## src/rtl/axis_test_pkg.sv

```systemverilog
// Shared constants and helpers for the AXI-Stream loopback test path:
// counting pattern, checker states and throttle LFSR definition.
package axis_test_pkg;

    localparam logic [23:0] PAT_HI    = 24'hAAAAAA;
    localparam logic [15:0] LFSR_SEED = 16'hACE1;
    // Right-shifting Fibonacci form of taps 16,14,13,11 (bits 0,2,3,5 feed bit 15)
    localparam logic [15:0] LFSR_TAPS = 16'h002D;

    typedef enum logic [1:0] {
        OFF,
        SOF,
        BODY
    } state_t;

    function automatic logic [31:0] expected_word(input logic [7:0] idx);
        return {PAT_HI, idx};
    endfunction

    function automatic logic [15:0] lfsr_next(input logic [15:0] v);
        return {^(v & LFSR_TAPS), v[15:1]};
    endfunction

endpackage

```

## src/rtl/sat_counter.sv

```systemverilog
// Saturating up-counter with synchronous clear; clear takes priority over inc.
module sat_counter #(
    parameter int W = 16
) (
    input  logic         aclk,
    input  logic         aresetn,
    input  logic         inc,
    input  logic         clr,
    output logic [W-1:0] cnt
);

    logic [W-1:0] cnt_q;
    logic [W-1:0] cnt_d;

    always_comb begin
        cnt_d = cnt_q;
        if (clr) begin
            cnt_d = '0;
        end else if (inc && (cnt_q != {W{1'b1}})) begin
            cnt_d = cnt_q + 1'b1;
        end
    end

    always_ff @(posedge aclk) begin
        if (!aresetn) begin
            cnt_q <= '0;
        end else begin
            cnt_q <= cnt_d;
        end
    end

    assign cnt = cnt_q;

endmodule

```

## src/rtl/axis_chk32.sv

```systemverilog
// AXI-Stream sink that checks MM2S loopback frames against the counting
// pattern and keeps saturating good/bad frame and per-class error counters.
module axis_chk32
    import axis_test_pkg::*;
#(
    parameter int BYTES_PER_BLOCK = 64,
    parameter int CNT_W           = 16,
    parameter int THROTTLE        = 0
) (
    input  logic             aclk,
    input  logic             aresetn,
    input  logic             en,
    input  logic             clear,
    input  logic [31:0]      s_tdata,
    input  logic             s_tvalid,
    output logic             s_tready,
    input  logic             s_tlast,
    input  logic [3:0]       s_tkeep,
    output logic [CNT_W-1:0] good_frames,
    output logic [CNT_W-1:0] bad_frames,
    output logic [CNT_W-1:0] err_data,
    output logic [CNT_W-1:0] err_last,
    output logic [CNT_W-1:0] err_keep,
    output logic             error,
    output logic             busy
);

    localparam int          WORDS_PER_BLOCK = BYTES_PER_BLOCK / 4;
    localparam logic [15:0] LAST_IDX        = 16'(WORDS_PER_BLOCK - 1);

    state_t      state_q, state_d;
    logic [15:0] idx_q, idx_d;
    logic        ferr_q, ferr_d;
    logic [15:0] lfsr_q, lfsr_d;
    logic        err_q, err_d;

    logic hs;
    logic bad_data, bad_keep, bad_last, beat_err;
    logic inc_data, inc_keep, inc_last, inc_good, inc_bad;

    assign hs = s_tvalid & s_tready;

    assign bad_data = (s_tdata != expected_word(idx_q[7:0]));
    assign bad_keep = (s_tkeep != 4'hF);
    // A missing TLAST can only fire once per frame: idx passes LAST_IDX exactly once
    assign bad_last = s_tlast ? (idx_q < LAST_IDX) : (idx_q == LAST_IDX);
    assign beat_err = bad_data | bad_keep | bad_last;

    // A coincident clear discards this beat's increments
    assign inc_data = hs & bad_data & ~clear;
    assign inc_keep = hs & bad_keep & ~clear;
    assign inc_last = hs & bad_last & ~clear;
    assign inc_good = hs & s_tlast & ~(ferr_q | beat_err) & ~clear;
    assign inc_bad  = hs & s_tlast &  (ferr_q | beat_err) & ~clear;

    always_comb begin
        state_d = state_q;
        idx_d   = idx_q;
        ferr_d  = ferr_q;
        if (!en) begin
            state_d = OFF;
            idx_d   = '0;
            ferr_d  = 1'b0;
        end else begin
            case (state_q)
                OFF: begin
                    state_d = SOF;
                    idx_d   = '0;
                    ferr_d  = 1'b0;
                end
                default: begin
                    if (hs) begin
                        if (s_tlast) begin
                            state_d = SOF;
                            idx_d   = '0;
                            ferr_d  = 1'b0;
                        end else begin
                            state_d = BODY;
                            idx_d   = (idx_q == 16'hFFFF) ? idx_q : idx_q + 16'd1;
                            ferr_d  = ferr_q | beat_err;
                        end
                    end
                end
            endcase
        end
    end

    always_comb begin
        lfsr_d = ((state_q == OFF) || !en) ? LFSR_SEED : lfsr_next(lfsr_q);
        err_d  = clear ? 1'b0 : (err_q | inc_data | inc_keep | inc_last);
    end

    always_ff @(posedge aclk) begin
        if (!aresetn) begin
            state_q <= OFF;
            idx_q   <= '0;
            ferr_q  <= 1'b0;
            lfsr_q  <= LFSR_SEED;
            err_q   <= 1'b0;
        end else begin
            state_q <= state_d;
            idx_q   <= idx_d;
            ferr_q  <= ferr_d;
            lfsr_q  <= lfsr_d;
            err_q   <= err_d;
        end
    end

    assign s_tready = (state_q != OFF) && ((THROTTLE == 0) || lfsr_q[0] || lfsr_q[1]);
    assign busy     = (state_q == BODY);
    assign error    = err_q;

    sat_counter #(.W(CNT_W)) u_cnt_good (
        .aclk(aclk), .aresetn(aresetn), .inc(inc_good), .clr(clear), .cnt(good_frames)
    );
    sat_counter #(.W(CNT_W)) u_cnt_bad (
        .aclk(aclk), .aresetn(aresetn), .inc(inc_bad), .clr(clear), .cnt(bad_frames)
    );
    sat_counter #(.W(CNT_W)) u_cnt_data (
        .aclk(aclk), .aresetn(aresetn), .inc(inc_data), .clr(clear), .cnt(err_data)
    );
    sat_counter #(.W(CNT_W)) u_cnt_last (
        .aclk(aclk), .aresetn(aresetn), .inc(inc_last), .clr(clear), .cnt(err_last)
    );
    sat_counter #(.W(CNT_W)) u_cnt_keep (
        .aclk(aclk), .aresetn(aresetn), .inc(inc_keep), .clr(clear), .cnt(err_keep)
    );

endmodule

```

## config.mk

```make
export PLATFORM = asap7
export DESIGN_NAME = axis_chk32
export DESIGN_NICKNAME = d
export VERILOG_FILES = /design/src/rtl/axis_test_pkg.sv /design/src/rtl/sat_counter.sv /design/src/rtl/axis_chk32.sv
export SDC_FILE = /design/constraint.sdc
export NUM_CORES = 1
export LEC_CHECK = 0
export BUFFER_PORTS_ARGS = -buffer_cell BUFx2_ASAP7_75t_R
export CAP_MARGIN = 0
export CORE_MARGIN = 1
export CORE_UTILIZATION = 45
export CORNER = BC
export CTS_BUF_LIST = BUFx4_ASAP7_75t_R
export CTS_CLUSTER_SIZE = 12
export DETAILED_ROUTE_END_ITERATION = 7
export GPL_TIMING_DRIVEN = 0
export PLACE_DENSITY = 0.68
export SYNTH_ARGS = -nofsm -noshare
export SYNTH_HDL_FRONTEND = slang
export SYNTH_SLANG_ARGS = --single-unit
```

## constraint.sdc

```tcl
# times in ps, capacitances in fF
create_clock -name aclk -period 300 [get_ports aclk]
set_input_delay 15 -clock aclk [delete_from_list [all_inputs] [get_ports aclk]]
set_output_delay 15 -clock aclk [all_outputs]
set_load 1 [all_outputs]
```

==> results of run 1 <==
-- through the flow --
stage / instances / utilization [%]
CTS: 923 / 53.8
floorplan: 684 / -
global route: 923 / 53.8
detailed placement: 903 / 52.7
finish: 923 / 53.8
global placement: 903 / 52.7
-- synth_stat cells (4+ instances only) --
cell type / n / share of area (%)
INVx1: 109 / 5.8
DFFHQNx1: 100 / 35
AND3x1: 54 / 5.7
AO21x1: 36 / 3.8
NOR2x1: 34 / 3.6
OR4x1: 33 / 4.1
NAND2x1: 30 / 3.2
OR3x1: 30 / 3.2
OA21x2: 29 / 3.6
AND2x2: 24 / 2.5
AND4x1: 22 / 2.7
OA211x2: 21 / 3.0
BUFx2: 20 / 1.8
XNOR2x2: 19 / 3.7
OAI21x1: 16 / 2.3
AOI21x1: 13 / 1.8
OR2x2: 13 / 1.4
OR5x1: 13 / 1.8
NOR3x1: 10 / 1.9
AND5x1: 9 / 1.3
BUFx3: 9 / 0.95
AND3x2: 7 / 0.87
BUFx6f: 7 / 1.2
OR4x2: 4 / 0.57
-- state kept, by name, summed over array words and instances (netlist names) --
name            cells
idx_q              16
u_cnt_bad.cnt      16
u_cnt_data.cnt     16
u_cnt_good.cnt     16
u_cnt_keep.cnt     16
u_cnt_last.cnt     16
state_q             2
error               1
ferr_q              1
-- tightest hold or removal path, cell delays in order --
cell	delay, ps
BUFx2	19
OA21x2	22
AOI211x1	7
-- how the worst max path moves through the flow --
stage	from	slack, ps	endpoint	cells past startpoint
floorplan	idx_q[1]	67	u_cnt_last.cnt[8]	7
global placement	idx_q[1]	50	u_cnt_bad.cnt[8]	7
detailed placement	idx_q[1]	50	u_cnt_bad.cnt[8]	7
CTS	idx_q[1]	52	u_cnt_bad.cnt[8]	7
global route	idx_q[1]	45	u_cnt_bad.cnt[13]	7
finish	idx_q[1]	50	u_cnt_bad.cnt[8]	7
-- cell type report --
cell class / instances / area share [%]
buffer: 36 / 3.40
inverter: 110 / 5.03
clock inverter: 4 / 0.319
sequential: 100 / 30.4
clock buffer: 12 / 1.28
tap: 98 / 2.98
timing repair buffer: 125 / 9.49
multi-input combinational: 438 / 47.1
-- power by group through the flow --
stage          logic, mW  registers, mW  clock network, mW
2_1_floorplan     0.0387          0.521                  0
3_3_place_gp      0.0586          0.521                  0
3_5_place_dp      0.0589          0.521                  0
4_1_cts           0.0602          0.500              0.278
5_1_grt           0.0627          0.500              0.290
6_report          0.0601          0.500              0.275
-- timing repair --
action                     4_1_cts  5_1_grt
setup endpoints to repair        0        0
setup buffers                    0        0
hold buffers                     4        0
hold endpoints to repair         7        0
-- layer usage --
metal	wire [um]	track usage [%]	up-vias
M7	0	0	-
M6	0	0	0
M5	73	2.96	2
M4	152	2.23	92
M3	892	18.4	443
M2	731	21.0	3578
M1	-	-	2634
-- kinds of logic (layout without fill, tap and decap cells) --
kind of cell	count (synthesis)	count (layout)	share of synthesized area (%)
AND/OR/NAND/NOR	289	289	33.9
buffers and inverters	146	287	9.81
AO/OA/AOI/OAI	127	127	16.7
flip-flops	100	100	35.3
XOR/XNOR	22	22	4.29
==> impl_metrics.toml, run 1 <==
[drt]
ant_nets = 0
firstDrtPassIters = 4
drc = 0
wl_per_cell_um = 2.00
vias_per_cell = 7.31
wirelength_mm = 1.85
dr_total_vias = 6749
drtIter0Drc = 200

[yosys]
synth-main-ff-cell = "DFFHQNx1"
syn_avg_cell_area_sq_um = 0.121
netlist_instances = 684
ys_seq_elements = 100
synth_nets = 726
seq_area_frac_synth_pct = 35.3
synth_cell_types = 38
syn_area_sq_um = 82.5
async_reset_ff_share_pct = 0
yosysWarnings = 1

[setup_path]
endpoint_kind = "flip-flop"
r2r_cells = 7
cp_top_family = "simple AND/OR/NAND/NOR gates"
path_class = "flip-flop to flip-flop"
worstPathCellList = "XNOR2x2, OR4x1, OR2x2, OR4x2, BUFx6f, NAND2x1, AND3x2"
crit_arrival_ps = 292
crit_path_max_incr_delay_ps = 57
r2r_end = "u_cnt_bad.cnt[8]"
critPathBufInv = 1
cp_slowest_cell = "DFFHQNx1"
reg2reg_slack_ps = 50
r2r_start = "idx_q[1]"
critical_path_required_ps = 342
cp_max_fo = 10
crit_path_start_kind = "flip-flop"

[clock_network]
clkTransAtPathRegs_ps = 21
clock_latency_ps = 50
htreeDepth = 3
ctsResizeCount = 0
cts_made_buffers = 9
cts_num_sinks = 100
cts_tree = "done"
cts-root-buf = "BUFx4"
cts_buffer_depth = 2

[place]
pre_cts_ws_ps = 50.3
numPortBuffers = 121
dpl.hpwl_mm = 1.45
place_congestion = 0.594
place_area_sq_um = 94.2

[floorplan]
core-area_sq_um = 179
rows = 49
initial_utilization_pct = 46.2
ioPinCount = 125
fp.dieW_um = 15.5
dieArea_sq_um = 242
die_h_um = 15.5

[timing]
slew_headroom_pct = 82.8
rsz0062_at_grt = "false"
finClkSkew_ps = 3.51
hold_viol_final = 0
fin_ws_ps = 50.2
fin_crit_sh_pct = 83.3
hold_ws_ps = 3.18
setup_viol = 0
min_period_ps = 250
setup_tns_ps = 0
maxSlewViolCount = 0
worst_pin_slew_ps = 55.1
fmax_mhz = 4000

[hold_path]
min_path_cells = 3
hold_end = "idx_q[11]"
hold_class = "input port to flip-flop"
hp-start = "s_tlast"

[global_routing]
grt_max_degree = 16
overflow = 0
grt_pass1_vias = 6251
grt_pass1_wl_mm = 2.95
grt_usage_pct = 9.17

[pwr]
p_int_mw = 0.629
peakVddDrop_uv = 3080
sw_frac_of_total_pct = 24.7
total_power_mw = 0.835
power_density_nw_per_um2 = 8700
power_frac_seq_pct = 59.9
p_clk_share_pct = 33.0
p_comb_share_pct = 7.2
net-switching-power_mw = 0.206
power_leakage_nw = 63.1

[flow_run]
drv_cap = 0

[layout]
most-common-layout-cells = "BUFx2, INVx1, DFFHQNx1, AND3x1, AO21x1"
design_area_sq_um = 96.0
layout-drive-gt1-share_pct = 37.1
nets = 862
diodes = 0
final_common_cell = "BUFx2"
syn_to_final_growth_pct = 16.4
seq_area_sq_um = 29.2
fill_cells = 965
multiInputGateArea_sq_um = 45.3

[run_status]
outcome = "complete, no violations"
Power figures use the tool's default switching activity.
==> run 2, diff against run 1 <==
Clock period 300 ps to 230 ps, I/O delays scaled along.
==> run 2 against run 1 <==
  * The run now ends with setup timing unresolved
  * First-iteration DRC count decreased by 22%
  * Cell count increased by 4.2%
  * Clock-buffer cell count shrank 3
  * Global-route usage rose by 0.30 points
  * Flip-flop and latch count stayed put
  * Power increased by 30%
  * Largest cell class unchanged
==> impl_metrics.toml, run 2 (synthesized netlist as in run 1, its figures left out) <==
[setup_path]
cpMostUsedCell = "BUFx6f"
reg2reg_slack_ps = -5
worstPathCellList = "BUFx6f, XNOR2x2, OR5x1, OR2x2, OR4x2, BUFx6f, OR4x1, AOI21x1"
path_class = "flip-flop to flip-flop"
cp_top_family = "simple AND/OR/NAND/NOR gates"
crit_path_start_kind = "flip-flop"
critPathBufInv = 2
crit_path_max_incr_delay_ps = 41
r2r_cells = 8
cp_max_fo = 5
endpoint_kind = "flip-flop"
critical_path_required_ps = 268
path_depth = 8
cp_slowest_cell = "DFFHQNx1"
crit_arrival_ps = 273

[timing]
finClkSkew_ps = 3.95
fin_ws_ps = -5.17
maxSlewViolCount = 0
rsz0062_at_grt = "true"
fin_crit_sh_pct = 102
min_period_ps = 235
worst_pin_slew_ps = 57.0
setup_viol = 16
hold_viol_final = 0
slew_headroom_pct = 82.2
fmax_mhz = 4250

[layout]
nets = 901
design_area_sq_um = 101
fill_cells = 928
syn_to_final_growth_pct = 22.1
final_common_cell = "BUFx2"
layout-drive-gt1-share_pct = 42.1
most-common-layout-cells = "BUFx2, INVx1, DFFHQNx1, AND3x1, BUFx3"
diodes = 0

[drt]
vias_per_cell = 7.13
drtIter0Drc = 156
ant_nets = 0
wl_per_cell_um = 2.03
firstDrtPassIters = 4
dr_total_vias = 6860
wirelength_mm = 1.96
drc = 0

[clock_network]
cts_num_sinks = 100
cts_tree = "done"
cts_buffer_depth = 2
cts_made_buffers = 9
clkTransAtPathRegs_ps = 22
clock_latency_ps = 50
cts-root-buf = "BUFx4"
htreeDepth = 3

[global_routing]
overflow = 0
grt_max_degree = 17
grt_pass1_wl_mm = 3.02
grt_pass1_vias = 6324
grt_usage_pct = 9.47

[floorplan]
dieArea_sq_um = 242
rows = 49
ioPinCount = 125
initial_utilization_pct = 46.2
fp.dieW_um = 15.5
die_h_um = 15.5
core-area_sq_um = 179

[place]
dpl.hpwl_mm = 1.47
numPortBuffers = 121
pre_cts_ws_ps = -17.2
place_congestion = 0.586
place_area_sq_um = 94.2

[hold_path]
hold_class = "input port to flip-flop"
min_path_cells = 4

[flow_run]
drv_cap = 0

[run_status]
violations = "setup timing"
outcome = "finished with violations"

[pwr]
power_density_nw_per_um2 = 10800
peakVddDrop_uv = 4030
power_leakage_nw = 70.2
==> run 2: changes by cell type in the layout (fill, tap and decap cells not counted), sizes merged <==
cell / before / now
BUF: 173 / 209
INV: 114 / 117
==> run 2: what timing repair did <==
| action | CTS | global route |
|---|---|---|
| resized for setup | 11 | 21 |
| gates cloned | 2 | 2 |
| hold buffers | 7 | 0 |
| endpoints found under the hold margin | 11 | 0 |
| endpoints found under the setup margin | 53 | 49 |
| setup buffers | 17 | 17 |
| pin swaps | 18 | 18 |
==> run 2: layer usage <==
layer	global-route usage, %	wire [um]
M7	0	0
M6	0	0
M5	2.67	77
M4	2.97	168
M3	19.5	969
M2	20.8	742
==> run 2: power breakdown <==
group / internal [mW] / switching, mW / leakage (nW)
clock: 0.111 / 0.237 / 1.06
sequential: 0.651 / 0.000859 / 16.8
combinational: 0.0390 / 0.0453 / 52.3
total: 0.801 / 0.283 / 70.2
==> run 2: cell type report <==
type / instances / area (sq um) / share of cell area [%]
multi-input combinational: 438 / 46.2 / 45.9
sequential: 100 / 29.2 / 29.0
tap: 98 / 2.86 / 2.84
clock buffer: 9 / 0.919 / 0.912
inverter: 110 / 4.83 / 4.79
clock inverter: 7 / 0.539 / 0.535
buffer: 34 / 3.46 / 3.43
timing repair buffer: 166 / 12.7 / 12.6
==> run 2: worst paths after layout <==
kind,startpoint,to
max,idx_q[7],u_cnt_good.cnt[6]
min,s_tvalid,state_q[1]
max reg2reg,idx_q[7],u_cnt_good.cnt[6]
min reg2reg,u_cnt_bad.cnt[12],u_cnt_bad.cnt[12]
==> run 2: worst min-delay path, stage by stage <==
cell and delay, ps:
BUFx2 10, BUFx2 20, NOR2x1 8, OA21x2 16
==> run 2: stage by stage <==
step	instances	hold WS [ps]	power (mW)	utilization (%)	setup TNS, ps
final	962	3.67	1.08	56.4	-49.7
after global routing	962	2.68	1.11	56.4	-122
after CTS	944	1.07	1.09	54.9	-11.2
after detailed placement	903	38.4	0.756	52.8	-457
after global placement	903	37.9	0.756	52.8	-423
after floorplan	684	25.4	0.730	-	-7.07
==> run 3, diff against run 2 <==
Settings changed: ABC_AREA set to 1, PLACE_DENSITY 0.68 to 0.67.
==> run 3 against run 2 <==
  * The run now ends clean
  * Critical path type unchanged
  * Largest power group unchanged
  * Sequential power barely moved
  * Final area rose by 25%
  * Synthesized cell count rose by 28%
==> impl_metrics.toml, run 3 <==
[pwr]
p_comb_share_pct = 10.1
power_frac_seq_pct = 57.1
total_power_mw = 1.14
p_int_mw = 0.828
power_leakage_nw = 81.9
net-switching-power_mw = 0.313
peakVddDrop_uv = 2560
sw_frac_of_total_pct = 27.4
p_clk_share_pct = 32.8
power_density_nw_per_um2 = 9080

[layout]
seq_area_sq_um = 29.3
nets = 1092
final_common_cell = "BUFx2"
fill_cells = 1335
syn_to_final_growth_pct = 17.0
most-common-layout-cells = "BUFx2, NOR2x1, INVx1, NAND2x1, DFFHQNx1"
diodes = 0
multiInputGateArea_sq_um = 69.6
layout-drive-gt1-share_pct = 35.3

[clock_network]
cts-root-buf = "BUFx4"
cts_made_buffers = 9
cts_num_sinks = 100
htreeDepth = 3
clkTransAtPathRegs_ps = 23
cts_tree = "done"
cts_buffer_depth = 2
clock_latency_ps = 51

[timing]
fin_ws_ps = 5.43
min_period_ps = 225
hold_ws_ps = 2.26
slew_headroom_pct = 78.2
maxSlewViolCount = 0
fmax_mhz = 4450
hold_viol_final = 0
fin_crit_sh_pct = 97.6
worst_pin_slew_ps = 69.8
finClkSkew_ps = 4.22
setup_viol = 0

[yosys]
netlist_instances = 875
ys_seq_elements = 100
synth_area_leader_cell = "DFFHQNx1"
async_reset_ff_share_pct = 0
synth_most_common_cell = "NOR2x1"
syn_avg_cell_area_sq_um = 0.123
synth_area_leaders = "DFFHQNx1, NOR2x1, AOI21x1, NAND2x1, NAND3x1"
seq_area_frac_synth_pct = 27.1
synth-main-ff-cell = "DFFHQNx1"
syn_area_sq_um = 107
synth.top_cells.by_count = "NOR2x1, INVx1, NAND2x1"
yosysWarnings = 1
synth_nets = 917
synth_cell_types = 34
synth_top_area_share_pct = 27.1

[global_routing]
grt_pass1_vias = 6928
overflow = 0
grt_max_degree = 17
grt_pass1_wl_mm = 3.20
grt_usage_pct = 7.99

[drt]
drtIter0Drc = 100
drc = 0
firstDrtPassIters = 4
vias_per_cell = 6.27
ant_nets = 0
wirelength_mm = 2.01
wl_m2_um = 882
wl_per_cell_um = 1.72
dr_wl_m4_um = 139
wl_m3_um = 940
dr_total_vias = 7312

[setup_path]
crit_path_max_incr_delay_ps = 52
worstSetupStartpoint = "idx_q[0]"
critPathBufInv = 1
crit_arrival_ps = 273
endpoint_kind = "flip-flop"
cp_max_fo = 16
worstPathCellList = "NOR2x2, NAND2x2, NOR2x2, NOR2x2, NOR2x2, AOI21x1, AOI21x1, BUFx6f, NAND3x1, AOI21x1"
critical_path_required_ps = 278
cpMostUsedCell = "NOR2x2"
path_class = "flip-flop to flip-flop"
cp_slowest_cell = "DFFHQNx2"
cp_top_family = "simple AND/OR/NAND/NOR gates"
r2r_start = "idx_q[0]"
crit_path_start_kind = "flip-flop"

[floorplan]
rows = 56
core-area_sq_um = 233
dieArea_sq_um = 304
ioPinCount = 125
fp.dieW_um = 17.4
die_h_um = 17.4
initial_utilization_pct = 46.2

[flow_run]
drv_cap = 0

[hold_path]
hold_class = "input port to flip-flop"
hp-start = "s_tlast"

[place]
numPortBuffers = 123
place_congestion = 0.537
dpl.hpwl_mm = 1.59
pre_cts_ws_ps = -16.4

[run_status]
outcome = "complete, no violations"
-- run 3: cell count changes in the layout (fill, tap and decap cells not counted), sizes merged, moves of 16 or more --
cell,change
AND3,-39
AND4,-20
AO21,-19
AOI21,+72
INV,+23
NAND2,+88
NAND3,+52
NOR2,+103
OA21,-16
OA211,-19
OAI21,+36
OR3,-31
OR4,-31
XOR2,+44
-- run 3: logic make-up after synthesis --
logic type | after synthesis | share of synthesized area (%)
simple gates | 383 | 37.9
compound gates | 174 | 18.3
buf+inv | 165 | 8.71
flops | 100 | 27.1
xor+xnor | 53 | 7.91
-- run 3: layer usage --
metal  GRT usage (%)  part of all wire [%]
M7                 0                     0
M6                 0                     0
M5              1.98                   2.4
M4              2.29                   6.9
M3              15.4                    47
M2              19.3                    44
-- run 3: layout make-up --
cell class,instances,area share (%)
clock buffers,11,0.893
inverters,135,4.98
well taps,112,2.60
flip-flops and latches,100,23.3
multi-input cells,610,55.3
clock inverters,5,0.360
repair buffers,165,10.1
plain buffers,29,2.45
-- run 3: worst paths after layout --
kind | endpoint | slack (ps) | cells past startpoint
worst max-delay path | u_cnt_bad.cnt[14] | 5 | 10
worst min-delay path | idx_q[12] | 2 | 4
worst max register to register | u_cnt_bad.cnt[14] | 5 | 10
worst min register to register | u_cnt_last.cnt[9] | 37 | 1
-- run 3: stage by stage --
stage	setup TNS (ps)	utilization (%)	cell area, sq um	std cells
after global placement	-422	51.4	120	1110
after floorplan	0	-	107	875
after CTS	0	52.9	123	1145
after detailed placement	-444	51.4	120	1110
after global routing	-0.159	54.0	126	1167
final	0	54.0	126	1167
-- run 3: power groups by stage --
stage | combinational, mW | sequential [mW] | clock (mW)
floorplan | 0.0778 | 0.679 | 0
global placement | 0.109 | 0.679 | 0
detailed placement | 0.110 | 0.679 | 0
CTS | 0.113 | 0.652 | 0.379
global route | 0.121 | 0.652 | 0.397
finish | 0.115 | 0.652 | 0.374
-- run 3: tightest hold or removal path, delay by kind of cell --
family / cells / cell delay (ps)
buf+inv: 2 / 28
compound gates: 1 / 19
simple gates: 1 / 7
-- run 3: timing repair --
item | 4_1_cts | 5_1_grt
pin swaps | 2 | 9
hold buffers | 5 | 0
setup endpoints to repair | 56 | 57
gates resized for setup | 9 | 14
setup buffers | 14 | 23
endpoints found under the hold margin | 3 | 0
